File: config.mk
export PLATFORM = asap7
export DESIGN_NAME = avalon_arbiter
export DESIGN_NICKNAME = d
export VERILOG_FILES = /design/src/rtl/avalon_arbiter.sv
export SDC_FILE = /design/constraint.sdc
export NUM_CORES = 1
export LEC_CHECK = 0
export ABC_AREA = 1
export BUFFER_PORTS_ARGS = -buffer_cell BUFx4_ASAP7_75t_R
export CORE_MARGIN = 1
export CORE_UTILIZATION = 43
export CORNER = WC
export CTS_CLUSTER_DIAMETER = 30
export DETAILED_ROUTE_END_ITERATION = 12
export HOLD_SLACK_MARGIN = 2.0
export PLACE_DENSITY = 0.87
export SKIP_LAST_GASP = 1
export SLEW_MARGIN = 30
export SYNTH_ARGS = -nofsm -noshare
export SYNTH_HDL_FRONTEND = slang
export SYNTH_SLANG_ARGS = --single-unit
File: constraint.sdc
# times in ps, capacitances in fF
create_clock -name clk -period 1130 [get_ports clk]
set_input_delay 0 -clock clk [delete_from_list [all_inputs] [get_ports clk]]
set_output_delay 0 -clock clk [all_outputs]
set_load 5 [all_outputs]
File: src/rtl/avalon_arbiter.sv
// Two-master to one-slave Avalon-MM arbiter with alternating priority and an
// in-order read-ID FIFO that steers pipelined read data back to its requester.
module avalon_arbiter #(
  parameter int unsigned NBDATABYTES = 2,
  parameter int unsigned NBADDRBITS  = 8,
  parameter int unsigned MAXPENDING  = 4
) (
  input  logic                     clk,
  input  logic                     rst,
  input  logic [NBADDRBITS-1:0]    m0_address,
  input  logic [NBDATABYTES-1:0]   m0_byteenable,
  input  logic [8*NBDATABYTES-1:0] m0_writedata,
  input  logic                     m0_read,
  input  logic                     m0_write,
  output logic                     m0_waitrequest,
  output logic [8*NBDATABYTES-1:0] m0_readdata,
  output logic                     m0_readdatavalid,
  input  logic [NBADDRBITS-1:0]    m1_address,
  input  logic [NBDATABYTES-1:0]   m1_byteenable,
  input  logic [8*NBDATABYTES-1:0] m1_writedata,
  input  logic                     m1_read,
  input  logic                     m1_write,
  output logic                     m1_waitrequest,
  output logic [8*NBDATABYTES-1:0] m1_readdata,
  output logic                     m1_readdatavalid,
  output logic [NBADDRBITS-1:0]    av_address,
  output logic [NBDATABYTES-1:0]   av_byteenable,
  output logic [8*NBDATABYTES-1:0] av_writedata,
  output logic                     av_read,
  output logic                     av_write,
  input  logic                     av_waitrequest,
  input  logic [8*NBDATABYTES-1:0] av_readdata,
  input  logic                     av_readdatavalid
);

  localparam int unsigned PW = (MAXPENDING > 1) ? $clog2(MAXPENDING) : 1;
  localparam int unsigned CW = PW + 1;

  typedef enum logic {StIdle, StBusy} state_t;

  state_t                r_state;
  logic                  r_owner;
  logic                  r_prio;
  logic [MAXPENDING-1:0] r_fifo;
  logic [PW-1:0]         r_wptr;
  logic [PW-1:0]         r_rptr;
  logic [CW-1:0]         r_count;

  logic w_busy, w_own_read, w_own_write, w_room, w_elig0, w_elig1;
  logic w_accept, w_push, w_pop, w_pop_id;

  // Outputs are gated by rst so a synchronous reset mid-transfer is quiet at once.
  assign w_busy      = (r_state == StBusy) && !rst;
  assign w_own_read  = r_owner ? m1_read : m0_read;
  assign w_own_write = r_owner ? m1_write : m0_write;
  assign w_room      = r_count < CW'(MAXPENDING);
  assign w_elig0     = m0_write || (m0_read && w_room);
  assign w_elig1     = m1_write || (m1_read && w_room);

  assign av_address    = r_owner ? m1_address : m0_address;
  assign av_byteenable = r_owner ? m1_byteenable : m0_byteenable;
  assign av_writedata  = r_owner ? m1_writedata : m0_writedata;
  // A simultaneous read+write from the owner is forwarded as a read only.
  assign av_read       = w_busy && w_own_read;
  assign av_write      = w_busy && w_own_write && !w_own_read;

  assign m0_waitrequest = (w_busy && !r_owner) ? av_waitrequest : 1'b1;
  assign m1_waitrequest = (w_busy && r_owner) ? av_waitrequest : 1'b1;

  assign w_accept = w_busy && (av_read || av_write) && !av_waitrequest;
  assign w_push   = w_accept && av_read;
  assign w_pop    = av_readdatavalid && (r_count != '0) && !rst;
  assign w_pop_id = r_fifo[r_rptr];

  assign m0_readdatavalid = w_pop && !w_pop_id;
  assign m1_readdatavalid = w_pop && w_pop_id;
  assign m0_readdata      = av_readdata;
  assign m1_readdata      = av_readdata;

  always_ff @(posedge clk) begin
    if (rst) begin
      r_state <= StIdle;
      r_owner <= 1'b0;
      r_prio  <= 1'b0;
      r_fifo  <= '0;
      r_wptr  <= '0;
      r_rptr  <= '0;
      r_count <= '0;
    end else begin
      unique case (r_state)
        StIdle: begin
          if (w_elig0 || w_elig1) begin
            r_owner <= (w_elig0 && w_elig1) ? r_prio : w_elig1;
            r_state <= StBusy;
          end
        end
        StBusy: begin
          if (w_accept) begin
            r_prio  <= ~r_owner;
            r_state <= StIdle;
          end else if (!w_own_read && !w_own_write) begin
            r_state <= StIdle;
          end
        end
      endcase

      if (w_push) begin
        r_fifo[r_wptr] <= r_owner;
        r_wptr         <= r_wptr + PW'(1);
      end
      if (w_pop) begin
        r_rptr <= r_rptr + PW'(1);
      end
      if (w_push && !w_pop) begin
        r_count <= r_count + CW'(1);
      end else if (!w_push && w_pop) begin
        r_count <= r_count - CW'(1);
      end
    end
  end

endmodule

# After elaboration in Yosys (flattened, before gate mapping)
# Cells that the tools add are included.
[op_classes] multipliers=0 reduce_logical=36 addsub=4 n_div=0 shift=0 muxes=19 bitwise=2 magnitude_cmp=4 eq_ne=0
[ops] operator="logical AND 1 bit" n=20
[ops] operator="2-to-1 mux 16 bit" n=1
[ops] operator="2-to-1 mux 1 bit" n=10
[ops] operator="zero test 1 bit" n=8
[ops] operator="2-to-1 mux 8 bit" n=1
[ops] operator="< comparator 2 x 3 -> 1 bit (second input constant)" n=2
[ops] operator="2-to-1 mux 3 bit" n=2
[ops] operator="adder 2 x 1 -> 2 bit (second input constant)" n=2
[ops] operator="bitwise mux 4 bit" n=1
[ops] operator="logical OR 1 bit" n=4
[ops] operator="AND reduction 2 bit" n=2
[ops] operator="adder 3 x 1 -> 3 bit (second input constant)" n=1
[ops] operator="< comparator 3 bit (second input constant)" n=1
[ops] operator="nonzero test 3 bit" n=1
[ops] operator="subtractor 3 x 1 -> 3 bit (second input constant)" n=1
[ops] operator="binary-select mux 1 bit (select 2 bit)" n=1
[ops] operator="demux 1 bit (select 2 bit)" n=1
[ops] operator=">= comparator 2 x 1 -> 1 bit (second input constant)" n=1
[ops] operator="2-to-1 mux 2 bit" n=1
[ops] operator="NOT 1 bit" n=2
[ops] operator="case mux 1 bit (2 select lines)" n=1
[ops] operator="nonzero test 2 bit" n=1
[totals] memories=0 input_bits=76 wordCells=72 rom_bits=0 ram_bits=0 out_inout_bits=64 reg_bits=14 latchBits=0

# Logic depth before layout (Yosys ltp)
# Gate-level depths: netlist of run 1.
[logic_depth] depth_word=12 depth_mapped=11 mapped_depth_nobuf=10

# Worst setup path before layout of run 1
# No wires, ideal clock.
[synth_path] path_type="flip-flop to flip-flop" startpoint="register r_count[2]" endpoint="register r_count[2]" path_stages_with_launch=9 setup_ps=29.7 synth_period_minus_slack_ps=421.2 path_slack_ps=708.8 arrival_ps=391.5 path_buffers=0 t_required_ps=1100.3 path_cell_list="DFFHQNx1 > AND2x2 > AOI21x1 > NOR2x1 > FAx1 > INVx1 > AOI21x1 > NOR3x1 > NOR2x1"
[synth_between] elab_chain_cells=6 elab_cells_between_ends=11 cone_classes="add/sub (2); mux (2); reduce/logical (7)"
[synth_rtl] item="start: declaration" line="47" text="logic [CW-1:0] r_count;"
[synth_rtl] item="start signal: assignment" line="115" text="r_count <= r_count + CW'(1);"
[synth_rtl] item="start signal: assignment" line="117" text="r_count <= r_count - CW'(1);"
[synth_rtl] item="branches (longest 6 deep; another with subtractor 3 x 1 -> 3 bit)"
# Several ways; the timed one is not identified. The select of a mux whose other input is x is not followed.
# A chain may end at the register's enable or synchronous reset.

# Worst setup path in the final report of run 1
[layout_path] startpoint="register r_owner" endpoint="output av_write"
[layout_between] elab_chain_cells=3 elab_cells_between_ends=5 cone_classes="mux (2); reduce/logical (3)"
[layout_rtl] item="start: declaration" line="42" text="logic r_owner;"
[layout_rtl] item="start signal: assignment" line="93" text="r_owner <= (w_elig0 && w_elig1) ? r_prio : w_elig1;"
[layout_rtl] item="2-to-1 mux 1 bit, on equally long branches" line="55, 54"
[layout_rtl] item="logical AND 1 bit or zero test 1 bit (tied branches)" line="65" text="assign av_write = w_busy && w_own_write && !w_own_read;"
[layout_rtl] item="logical AND 1 bit *" line="65"
[layout_rtl] item="end: declaration" line="30" text="output logic av_write,"
# Every way passes the cells marked *; elsewhere a longest branch is shown, timed or not.

==> results of run 1 <==
stage by stage:
step                instance area (um^2)  utilization (%)  setup slack, ps  total power [mW]
detailed placement                  27.9             60.8              590            0.0484
CTS                                 29.6             64.3              582            0.0587
floorplan                           20.3                -              709            0.0419
global placement                    27.9             60.8              598            0.0480
finish                              29.6             64.3              581            0.0585
global route                        29.6             64.3              561            0.0602
synthesized netlist by cell type:
cell type and number:
FAx1 1, OR4x1 1, BUFx5 1, OAI21x1 7, OR3x1 3, NOR2x2 1, AND2x4 1, INVx3 1
OA21x2 9, NOR3x1 1, INVx1 13, AND2x2 31, INVx2 2, NOR2x1 10, AOI21x1 9, XOR2x2 1
BUFx2 38, AND3x1 6, AO21x1 33, BUFx6f 2, DFFHQNx1 14, NOR3x2 1, NAND2x1 12
power breakdown:
| part | switching [mW] | leakage (nW) | total [mW] | internal (mW) |
|---|---|---|---|---|
| logic | 0.0176 | 340 | 0.0350 | 0.0171 |
| clock network | 0.00382 | 4.71 | 0.00720 | 0.00338 |
| registers | 0.00269 | 37.2 | 0.0163 | 0.0136 |
| total | 0.0241 | 382 | 0.0585 | 0.0340 |
layer usage:
| layer | wire length [um] | part of all wire (%) | track usage (%) |
|---|---|---|---|
| M6 | 0 | 0 | 0 |
| M3 | 205 | 41 | 14.8 |
| M7 | 0 | 0 | 0 |
| M4 | 71 | 14 | 4.49 |
| M5 | 68 | 13 | 5.26 |
| M2 | 159 | 31 | 13.9 |
layout by cell type (no fill, tap or decap), types with 6 or more instances in the layout:
cell	synthesis	routed
BUFx4	0	91
AO21x1	33	33
AND2x2	31	31
BUFx2	38	21
INVx1	13	13
DFFHQNx1	14	13
NAND2x1	12	12
NOR2x1	10	10
OA21x2	9	9
AOI21x1	9	9
OAI21x1	7	7
AND3x1	6	6
sequential cells by signal, summed over array words and instances (netlist names):
name     flops
r_fifo       4
r_count      3
r_rptr       2
r_wptr       2
r_owner      1
r_prio       1
r_state      1
final cells by class:
type	instances	share of cell area [%]
flip-flops and latches	14	13.9
clock buffers	4	1.13
inverters	16	2.57
repair buffers	109	35.9
well taps	50	4.93
multi-input cells	127	41.6
worst register-to-register path: stages (launching register included):
cell and delay, ps:
DFFHQNx2 177, INVx2 123, NAND2x1 70, NAND2x1 35
NOR2x1 33, AOI21x1 28, OAI21x1 25, NAND2x1 18
NOR2x1 16
kinds of logic after synthesis:
family / synth area share, %
AND/OR/NAND/NOR: 30.8
adder cells (fa/ha/maj): 1.00
XOR/XNOR: 0.789
buffers and inverters: 19.4
AO/OA/AOI/OAI: 27.9
flip-flops: 20.1
how the worst min path moves through the flow:
stage | end | cells after the start
6_report | r_prio$_SDFFE_PP0P_ | 4
5_1_grt | r_prio$_SDFFE_PP0P_ | 4
4_1_cts | r_prio$_SDFFE_PP0P_ | 4
3_5_place_dp | m0_readdata[7] | 0
3_3_place_gp | m0_readdata[7] | 0
2_1_floorplan | r_fifo[1]$_SDFFE_PP0P_ | 2
==> impl_metrics.csv, run 1 <==
group,metric,value,unit
status,status,"finished clean",
floorplan,initial_core_util,44.3,%
yosys,ys_seq_area_share,20.1,%
final_layout,multi_input_area,12.3,um^2
route,routed-via-count,1837,
timing,max_freq,1.82,GHz
placement,dp_cells,298,
hold_path,hp-class,"in -> reg",
clock_tree,cts_buffers,3,
yosys,ys_types,23,
floorplan,dieHeight,8.88,um
yosys,synth_area_per_cell,0.103,um^2
timing,fin_skew,4.40,ps
route,vias_per_cell,5.74,
final_layout,fin_nets,348,
timing,setup_viol,0,
grt,grt_pass1_vias,1914,
placement,io_buffers,91,
grt,grt.total_usage,7.78,%
timing,hold_slack,12.0,ps
power,p_leak,382,nW
critical_path,crit_end,"av_write",
timing,finalHoldViolations,0,
route,drt-wirelength-per-cell,1.58,um
floorplan,core_area,45.9,um^2
clock_tree,htree_levels,1,
final_layout,fillers,251,
yosys,yosysTopAreaCell,"DFFHQNx1",
floorplan,die_w,8.88,um
yosys,netlist_top_cells_area,"DFFHQNx1, AO21x1, BUFx2, AND2x2, AOI21x1",
critical_path,slowest_delay,177,ps
final_layout,area_growth,45.4,%
clock_tree,clk_pin_slew_worst_paths,40,ps
critical_path,cp_num_cells,5,
timing,finalCriticalPeriod,549,ps
critical_path,r2r_setup_slack,589,ps
critical_path,critPathMaxFanout,36,
final_layout,seq_area,4.10,um^2
timing,tns,0,ps
critical_path,startpoint_type,"flip-flop",
grt,grt_remaining_overflow,0,
critical_path,crit_type,"reg -> out",
yosys,netlist.area_leader.share,20.1,%
clock_tree,cts_tree,"built",
clock_tree,clk_latency,63,ps
power,ir_drop,495,uV
critical_path,crit_start,"r_owner$_SDFFE_PP0P_",
floorplan,num_io_pins,140,
grt,grt_max_degree,37,
clock_tree,cts_resized,0,
critical_path,critPathBufInv,2,
critical_path,critPathMostFrequentCell,"NAND2x1",
final_layout,final_cells,320,
critical_path,endpoint_kind,"primary output",
floorplan,dieArea,78.8,um^2
timing,maxSlewViolCount,0,
placement,place_congestion,0.517,
critical_path,regToRegStartpoint,"r_owner$_SDFFE_PP0P_",
clock_tree,cts_setup_buffers,0,
critical_path,critical_path_required,1130,ps
critical_path,cp.arrival,549,ps
critical_path,r2r_end,"r_count[2]$_SDFFE_PP0P_",
timing,rsz0062_at_grt,"no",
critical_path,cp_slowest_cell,"DFFHQNx2",
critical_path,worstRegToRegCells,8,
clock_tree,cts_buffer_depth,2,
route,first_iter_violations,32,
final_layout,drive_above_1_share,59.6,%
timing,finalCritPeriodShare,48.6,%
clock_tree,postCtsHoldBufs,18,
yosys,yosys_warnings,1,
route,drtAntennaViolNets,0,
yosys,postSynthCellCount,198,
clock_tree,clock-root-buffer,"BUFx2",
floorplan,rows,25,
placement,hpwl,392,um
critical_path,crit_chain,"INVx2, NAND2x1, NAND2x1, AND3x1, BUFx4",
power,powerDensity,1980,mW/mm^2
grt,grt_pass1_wl,794,um
hold_path,hold_start,"rst",
run,maxCapViolCount,0,
route,finalWirelength,505,um
clock_tree,clock_sinks,14,
yosys,ys_seq_elements,14,
timing,worst_pin_slew,195,ps
route,firstDrtPassIters,3,
yosys,netlist_area,20.3,um^2
final_layout,n_antenna_cell,0,
route,drc_errors,0,
timing,slew_headroom,39.0,%
critical_path,critPathTopFamily,"flip-flops",
yosys,syn_nets,275,
(Power assumes the default switching activity.)
==> run 2: changes to the inputs <==
--- a/config.mk
+++ b/config.mk
@@ -8,12 +8,12 @@
 export ABC_AREA = 1
 export BUFFER_PORTS_ARGS = -buffer_cell BUFx4_ASAP7_75t_R
 export CORE_MARGIN = 1
-export CORE_UTILIZATION = 43
+export CORE_UTILIZATION = 40
 export CORNER = WC
 export CTS_CLUSTER_DIAMETER = 30
 export DETAILED_ROUTE_END_ITERATION = 12
 export HOLD_SLACK_MARGIN = 2.0
-export PLACE_DENSITY = 0.87
+export PLACE_DENSITY = 0.82
 export SKIP_LAST_GASP = 1
 export SLEW_MARGIN = 30
 export SYNTH_ARGS = -nofsm -noshare
==> constraint.sdc (replaced) <==
# times in ps, capacitances in fF
create_clock -name clk -period 510 [get_ports clk]
set_input_delay 0 -clock clk [delete_from_list [all_inputs] [get_ports clk]]
set_output_delay 0 -clock clk [all_outputs]
set_load 5 [all_outputs]
==> impl_metrics.csv, run 2 (same netlist as run 1, synthesis figures left out) <==
group,metric,value,unit
timing,slew_headroom,65.4,%
critical_path,slowest_delay,128,ps
route,m4_length,60,um
floorplan,core_area,49.7,um^2
final_layout,regMostFlops,"r_fifo",
final_layout,fin_nets,352,
final_layout,mostFrequentLayoutCell,"BUFx4",
critical_path,cp.arrival,478,ps
route,drt-wirelength-per-cell,1.56,um
final_layout,top_regs,"r_fifo x4, r_count x3",
timing,fin_skew,4.71,ps
clock_tree,cts_setup_buffers,0,
final_layout,n_antenna_cell,0,
clock_tree,clk_latency,64,ps
clock_tree,cts_buffer_depth,2,
power,power.total,0.130,mW
route,drc_errors,0,
critical_path,crit_type,"reg -> out",
timing,rsz0062_at_grt,"no",
grt,grt_pass1_wl,842,um
timing,max_freq,2.09,GHz
critical_path,critPathMaxFanout,30,
placement,io_buffers,91,
final_layout,largest_reg_flops,4,
timing,finalHoldViolations,0,
route,vias_per_cell,5.81,
timing,finalCriticalPeriod,478,ps
power,powerDensity,4340,mW/mm^2
floorplan,dieHeight,9.13,um
final_layout,layout_common_cells,"BUFx4, AO21x1, AND2x2",
critical_path,endpoint_kind,"primary output",
critical_path,startpoint_type,"flip-flop",
timing,worst_pin_slew,111,ps
clock_tree,cts_tree,"built",
timing,maxSlewViolCount,0,
placement,place_congestion,0.555,
clock_tree,clk_pin_slew_worst_paths,40,ps
run,maxCapViolCount,0,
hold_path,hp-class,"in -> reg",
route,first_iter_violations,29,
critical_path,critPathTopFamily,"buffers and inverters",
power,p_leak,389,nW
route,wl_m3,209,um
power,ir_drop,1050,uV
critical_path,cp_slowest_cell,"DFFHQNx2",
timing,setup_viol,0,
floorplan,dieArea,83.3,um^2
route,drt-m2-wl,175,um
clock_tree,cts_buffers,3,
grt,grt_max_degree,31,
floorplan,rows,26,
status,status,"finished clean",
final_layout,area_growth,47.2,%
final_layout,drive_above_1_share,60.2,%
critical_path,critical_path_required,510,ps
clock_tree,clock-root-buffer,"BUFx2",
floorplan,initial_core_util,40.9,%
placement,hpwl,402,um
floorplan,die_w,9.13,um
route,drtAntennaViolNets,0,
critical_path,crit_chain,"BUFx2, INVx2, BUFx3, AO21x1, BUFx4",
timing,finalCritPeriodShare,93.7,%
clock_tree,htree_levels,1,
floorplan,num_io_pins,140,
critical_path,critPathBufInv,4,
route,finalWirelength,508,um
timing,tns,0,ps
route,firstDrtPassIters,2,
clock_tree,clock_sinks,14,
grt,grt.total_usage,7.64,%
grt,grt_remaining_overflow,0,
route,routed-via-count,1894,
grt,grt_pass1_vias,1913,
run 2: power breakdown:
part	total, mW	switching [mW]	internal, mW
sequential	0.0349	0.00473	0.0301
clock	0.0160	0.00853	0.00748
combinational	0.0789	0.0402	0.0383
run 2: path summary, 6_finish.rpt:
path / startpoint / end / slack (ps) / cells after the start
max: r_owner$_SDFFE_PP0P_ / av_byteenable[1] / 32 / 5
min: rst / r_prio$_SDFFE_PP0P_ / 8 / 4
max reg2reg: r_owner$_SDFFE_PP0P_ / r_count[2]$_SDFFE_PP0P_ / 70 / 9
min reg2reg: r_fifo[3]$_SDFFE_PP0P_ / r_fifo[3]$_SDFFE_PP0P_ / 79 / 1
run 2: metrics by stage:
| step | hold slack (ps) | utilization (%) | setup slack [ps] | instance area (um^2) | std cells |
|---|---|---|---|---|---|
| 2_1_floorplan | 19.6 | - | 88.8 | 20.3 | 198 |
| 3_3_place_gp | 0.149 | 56.9 | 80.5 | 28.3 | 304 |
| 3_5_place_dp | 0.149 | 56.9 | 72.7 | 28.3 | 304 |
| 4_1_cts | 8.96 | 60.2 | 4.16 | 29.9 | 326 |
| 5_1_grt | 7.92 | 60.2 | 8.81 | 29.9 | 326 |
| 6_report | 8.48 | 60.2 | 32.2 | 29.9 | 326 |
run 2: worst min-delay path: stages:
cell and delay (ps):
BUFx2 19, BUFx4 40, AOI21x1 15, OA21x2 24
run 2: metal layers:
layer / vias to the layer above / part of all wire [%] / GRT usage, %
M7: - / 0 / 0
M6: 0 / 0 / 0
M5: 0 / 12 / 5.06
M4: 96 / 12 / 4.45
M3: 171 / 41 / 13.6
M2: 871 / 34 / 14.8
M1: 756 / - / -
run 2: cell type report:
class,count,area (um^2)
fill,274,19.7
inverter,16,0.758
clock buffer,4,0.335
multi-input combinational,127,12.3
timing repair buffer,113,10.9
tap,52,1.52
sequential,14,4.10
run 2: what timing repair did:
item	in CTS	in global routing
hold endpoints to repair	35	0
endpoints found under the setup margin	0	27
gates resized for setup	0	1
hold buffers	18	0
==> run 3: changes to the inputs <==
--- a/config.mk
+++ b/config.mk
@@ -5,7 +5,6 @@
 export SDC_FILE = /design/constraint.sdc
 export NUM_CORES = 1
 export LEC_CHECK = 0
-export ABC_AREA = 1
 export BUFFER_PORTS_ARGS = -buffer_cell BUFx4_ASAP7_75t_R
 export CORE_MARGIN = 1
 export CORE_UTILIZATION = 40
==> impl_metrics.csv, run 3 <==
group,metric,value,unit
power,ir_drop,1170,uV
yosys,postSynthCellCount,197,
timing,max_freq,2.15,GHz
yosys,synth_top_cells_by_count,"BUFx2, AND2x2, AO21x1, DFFHQNx1, INVx1",
grt,grt_remaining_overflow,0,
placement,place_congestion,0.518,
yosys,syn_nets,274,
yosys,netlist_top_cells_area,"DFFHQNx1, BUFx2, AND2x2, AO21x1, AND3x1",
final_layout,regMostFlops,"r_fifo",
yosys,netlist.area_leader.share,20.1,%
final_layout,layout_common_cells,"BUFx4, AND2x2, AO21x1",
yosys,ys_seq_area_share,20.1,%
route,drc_errors,0,
floorplan,initial_core_util,41.0,%
yosys,netlist_area,20.3,um^2
power,p_seq_share,28.5,%
floorplan,dieHeight,9.13,um
route,drt-wirelength-per-cell,1.60,um
clock_tree,clk_pin_slew_worst_paths,41,ps
final_layout,fillers,250,
route,firstDrtPassIters,2,
grt,grt_pass1_wl,856,um
final_layout,multi_input_area,12.1,um^2
timing,fin_skew,5.27,ps
grt,grt.total_usage,7.79,%
clock_tree,clock_sinks,14,
clock_tree,cts_setup_buffers,0,
timing,finalHoldViolations,0,
floorplan,die_w,9.13,um
route,drtAntennaViolNets,0,
final_layout,area_growth,45.2,%
timing,finalCritPeriodShare,91.4,%
floorplan,dieArea,83.4,um^2
yosys,ys_seq_elements,14,
clock_tree,cts_tree,"built",
status,status,"finished clean",
route,finalWirelength,512,um
floorplan,rows,26,
clock_tree,cts_buffer_depth,2,
clock_tree,cts_resized,0,
power,p_switching,0.0532,mW
clock_tree,clock-root-buffer,"BUFx2",
timing,tns,0,ps
final_layout,drive_above_1_share,62.3,%
hold_path,hp-class,"in -> reg",
critical_path,critical_path_required,557,ps
yosys,synth_area_per_cell,0.103,um^2
final_layout,top_regs,"r_fifo x4, r_count x3",
final_layout,fin_nets,346,
final_layout,largest_reg_flops,4,
route,vias_per_cell,5.96,
power,p_leak,394,nW
yosys,ys_types,26,
power,p_int,0.0793,mW
yosys,yosys.cell_count.top_type,"BUFx2",
power,powerDensity,4500,mW/mm^2
clock_tree,cts_buffers,3,
yosys,yosys_warnings,1,
run,maxCapViolCount,0,
critical_path,critPathMaxFanout,7,
placement,hpwl,404,um
timing,worst_pin_slew,189,ps
timing,rsz0062_at_grt,"no",
final_layout,seq_area,4.08,um^2
grt,grt_max_degree,36,
final_layout,final_cells,320,
floorplan,core_area,49.7,um^2
final_layout,n_antenna_cell,0,
critical_path,crit_type,"reg -> reg",
grt,grt_pass1_vias,1964,
route,first_iter_violations,37,
timing,slew_headroom,40.9,%
power,switching_share,40.0,%
timing,maxSlewViolCount,0,
clock_tree,htree_levels,1,
timing,setup_viol,0,
placement,io_buffers,91,
critical_path,startpoint_type,"flip-flop",
final_layout,mostFrequentLayoutCell,"BUFx4",
clock_tree,clk_latency,63,ps
route,routed-via-count,1907,
placement,dp_cells,298,
timing,finalCriticalPeriod,466,ps
power,combPwrFrac,59.7,%
floorplan,num_io_pins,140,
yosys,yosys_most_used_dff,"DFFHQNx1",
critical_path,cp.arrival,513,ps
yosys,yosysTopAreaCell,"DFFHQNx1",
power,clkPwrFrac,11.8,%
yosys,async_flop_share,0,%
critical_path,endpoint_kind,"flip-flop",
==> run 3: cell count changes after synthesis, sizes merged, moves of 4 or more <==
| cell | previous run | this run |
|---|---|---|
| OR4 | 1 | 6 |
| OA21 | 9 | 1 |
| AOI21 | 9 | 3 |
| BUF | 41 | 45 |
| OA211 | 0 | 4 |
| NOR2 | 11 | 7 |
==> run 3: stage by stage <==
stage | utilization [%] | worst slack (ps) | cell area [um^2] | power [mW] | hold WS, ps
after floorplan | - | 38.6 | 20.3 | 0.0975 | 18.6
after CTS | 59.5 | 43.9 | 29.5 | 0.134 | 5.13
final | 59.5 | 43.9 | 29.5 | 0.133 | 4.96
after global placement | 56.1 | 50.0 | 27.9 | 0.110 | 0.149
after global routing | 59.5 | 33.1 | 29.5 | 0.138 | 2.99
after detailed placement | 56.1 | 44.8 | 27.9 | 0.111 | 0.149
==> run 3: final cells by class <==
| class | count | area share, % |
|---|---|---|
| clock buffers | 4 | 1.14 |
| inverters | 14 | 2.12 |
| multi-input cells | 124 | 41.1 |
| flip-flops and latches | 14 | 13.8 |
| well taps | 52 | 5.14 |
| repair buffers | 112 | 36.6 |
==> run 3: repair_timing <==
action	4_1_cts	5_1_grt
hold buffers	18	0
endpoints found under the hold margin	37	0
endpoints found under the setup margin	0	0
==> run 3: cell families after synthesis <==
logic type | count (synthesis) | share of synthesized area [%]
xor+xnor | 2 | 1.58
simple gates | 73 | 33.2
fa+ha+maj | 1 | 1.00
compound gates | 48 | 23.9
flops | 14 | 20.1
buf+inv | 59 | 20.2
==> run 3: worst paths after layout <==
kind | endpoint | slack, ps | depth (start not counted) | startpoint
setup / recovery | r_count[2]$_SDFFE_PP0P_ | 44 | 7 | r_state$_SDFF_PP0_
hold / removal | r_count[2]$_SDFFE_PP0P_ | 5 | 4 | rst
setup reg to reg | r_count[2]$_SDFFE_PP0P_ | 44 | 7 | r_state$_SDFF_PP0_
hold reg to reg | r_fifo[0]$_SDFFE_PP0P_ | 86 | 1 | r_fifo[0]$_SDFFE_PP0P_
==> run 3: power by group through the flow <==
| stage | combinational (mW) | sequential [mW] | clock [mW] |
|---|---|---|---|
| 4_1_cts | 0.0799 | 0.0378 | 0.0159 |
| 2_1_floorplan | 0.0600 | 0.0375 | 0 |
| 3_5_place_dp | 0.0716 | 0.0390 | 0 |
| 6_report | 0.0793 | 0.0379 | 0.0157 |
| 3_3_place_gp | 0.0712 | 0.0388 | 0 |
| 5_1_grt | 0.0824 | 0.0382 | 0.0172 |
==> run 3: layer usage <==
metal  routed length (um)  part of all wire (%)  GRT usage [%]  vias up
M5                     68                    13           5.71        0
M2                    159                    31           13.5      863
M3                    217                    42           14.7      180
M1                      -                     -              -      758
M7                      0                     0              0        -
M6                      0                     0              0        0
M4                     67                    13           4.55      106
==> run 3: critical path, cell delays in order (launching register included) <==
cell and delay (ps):
DFFHQNx1 113, NOR2x1 41, AND2x6 49, AND3x1 66, FAx1 51, AND4x2 42, OR4x2 69, NAND2x1 18
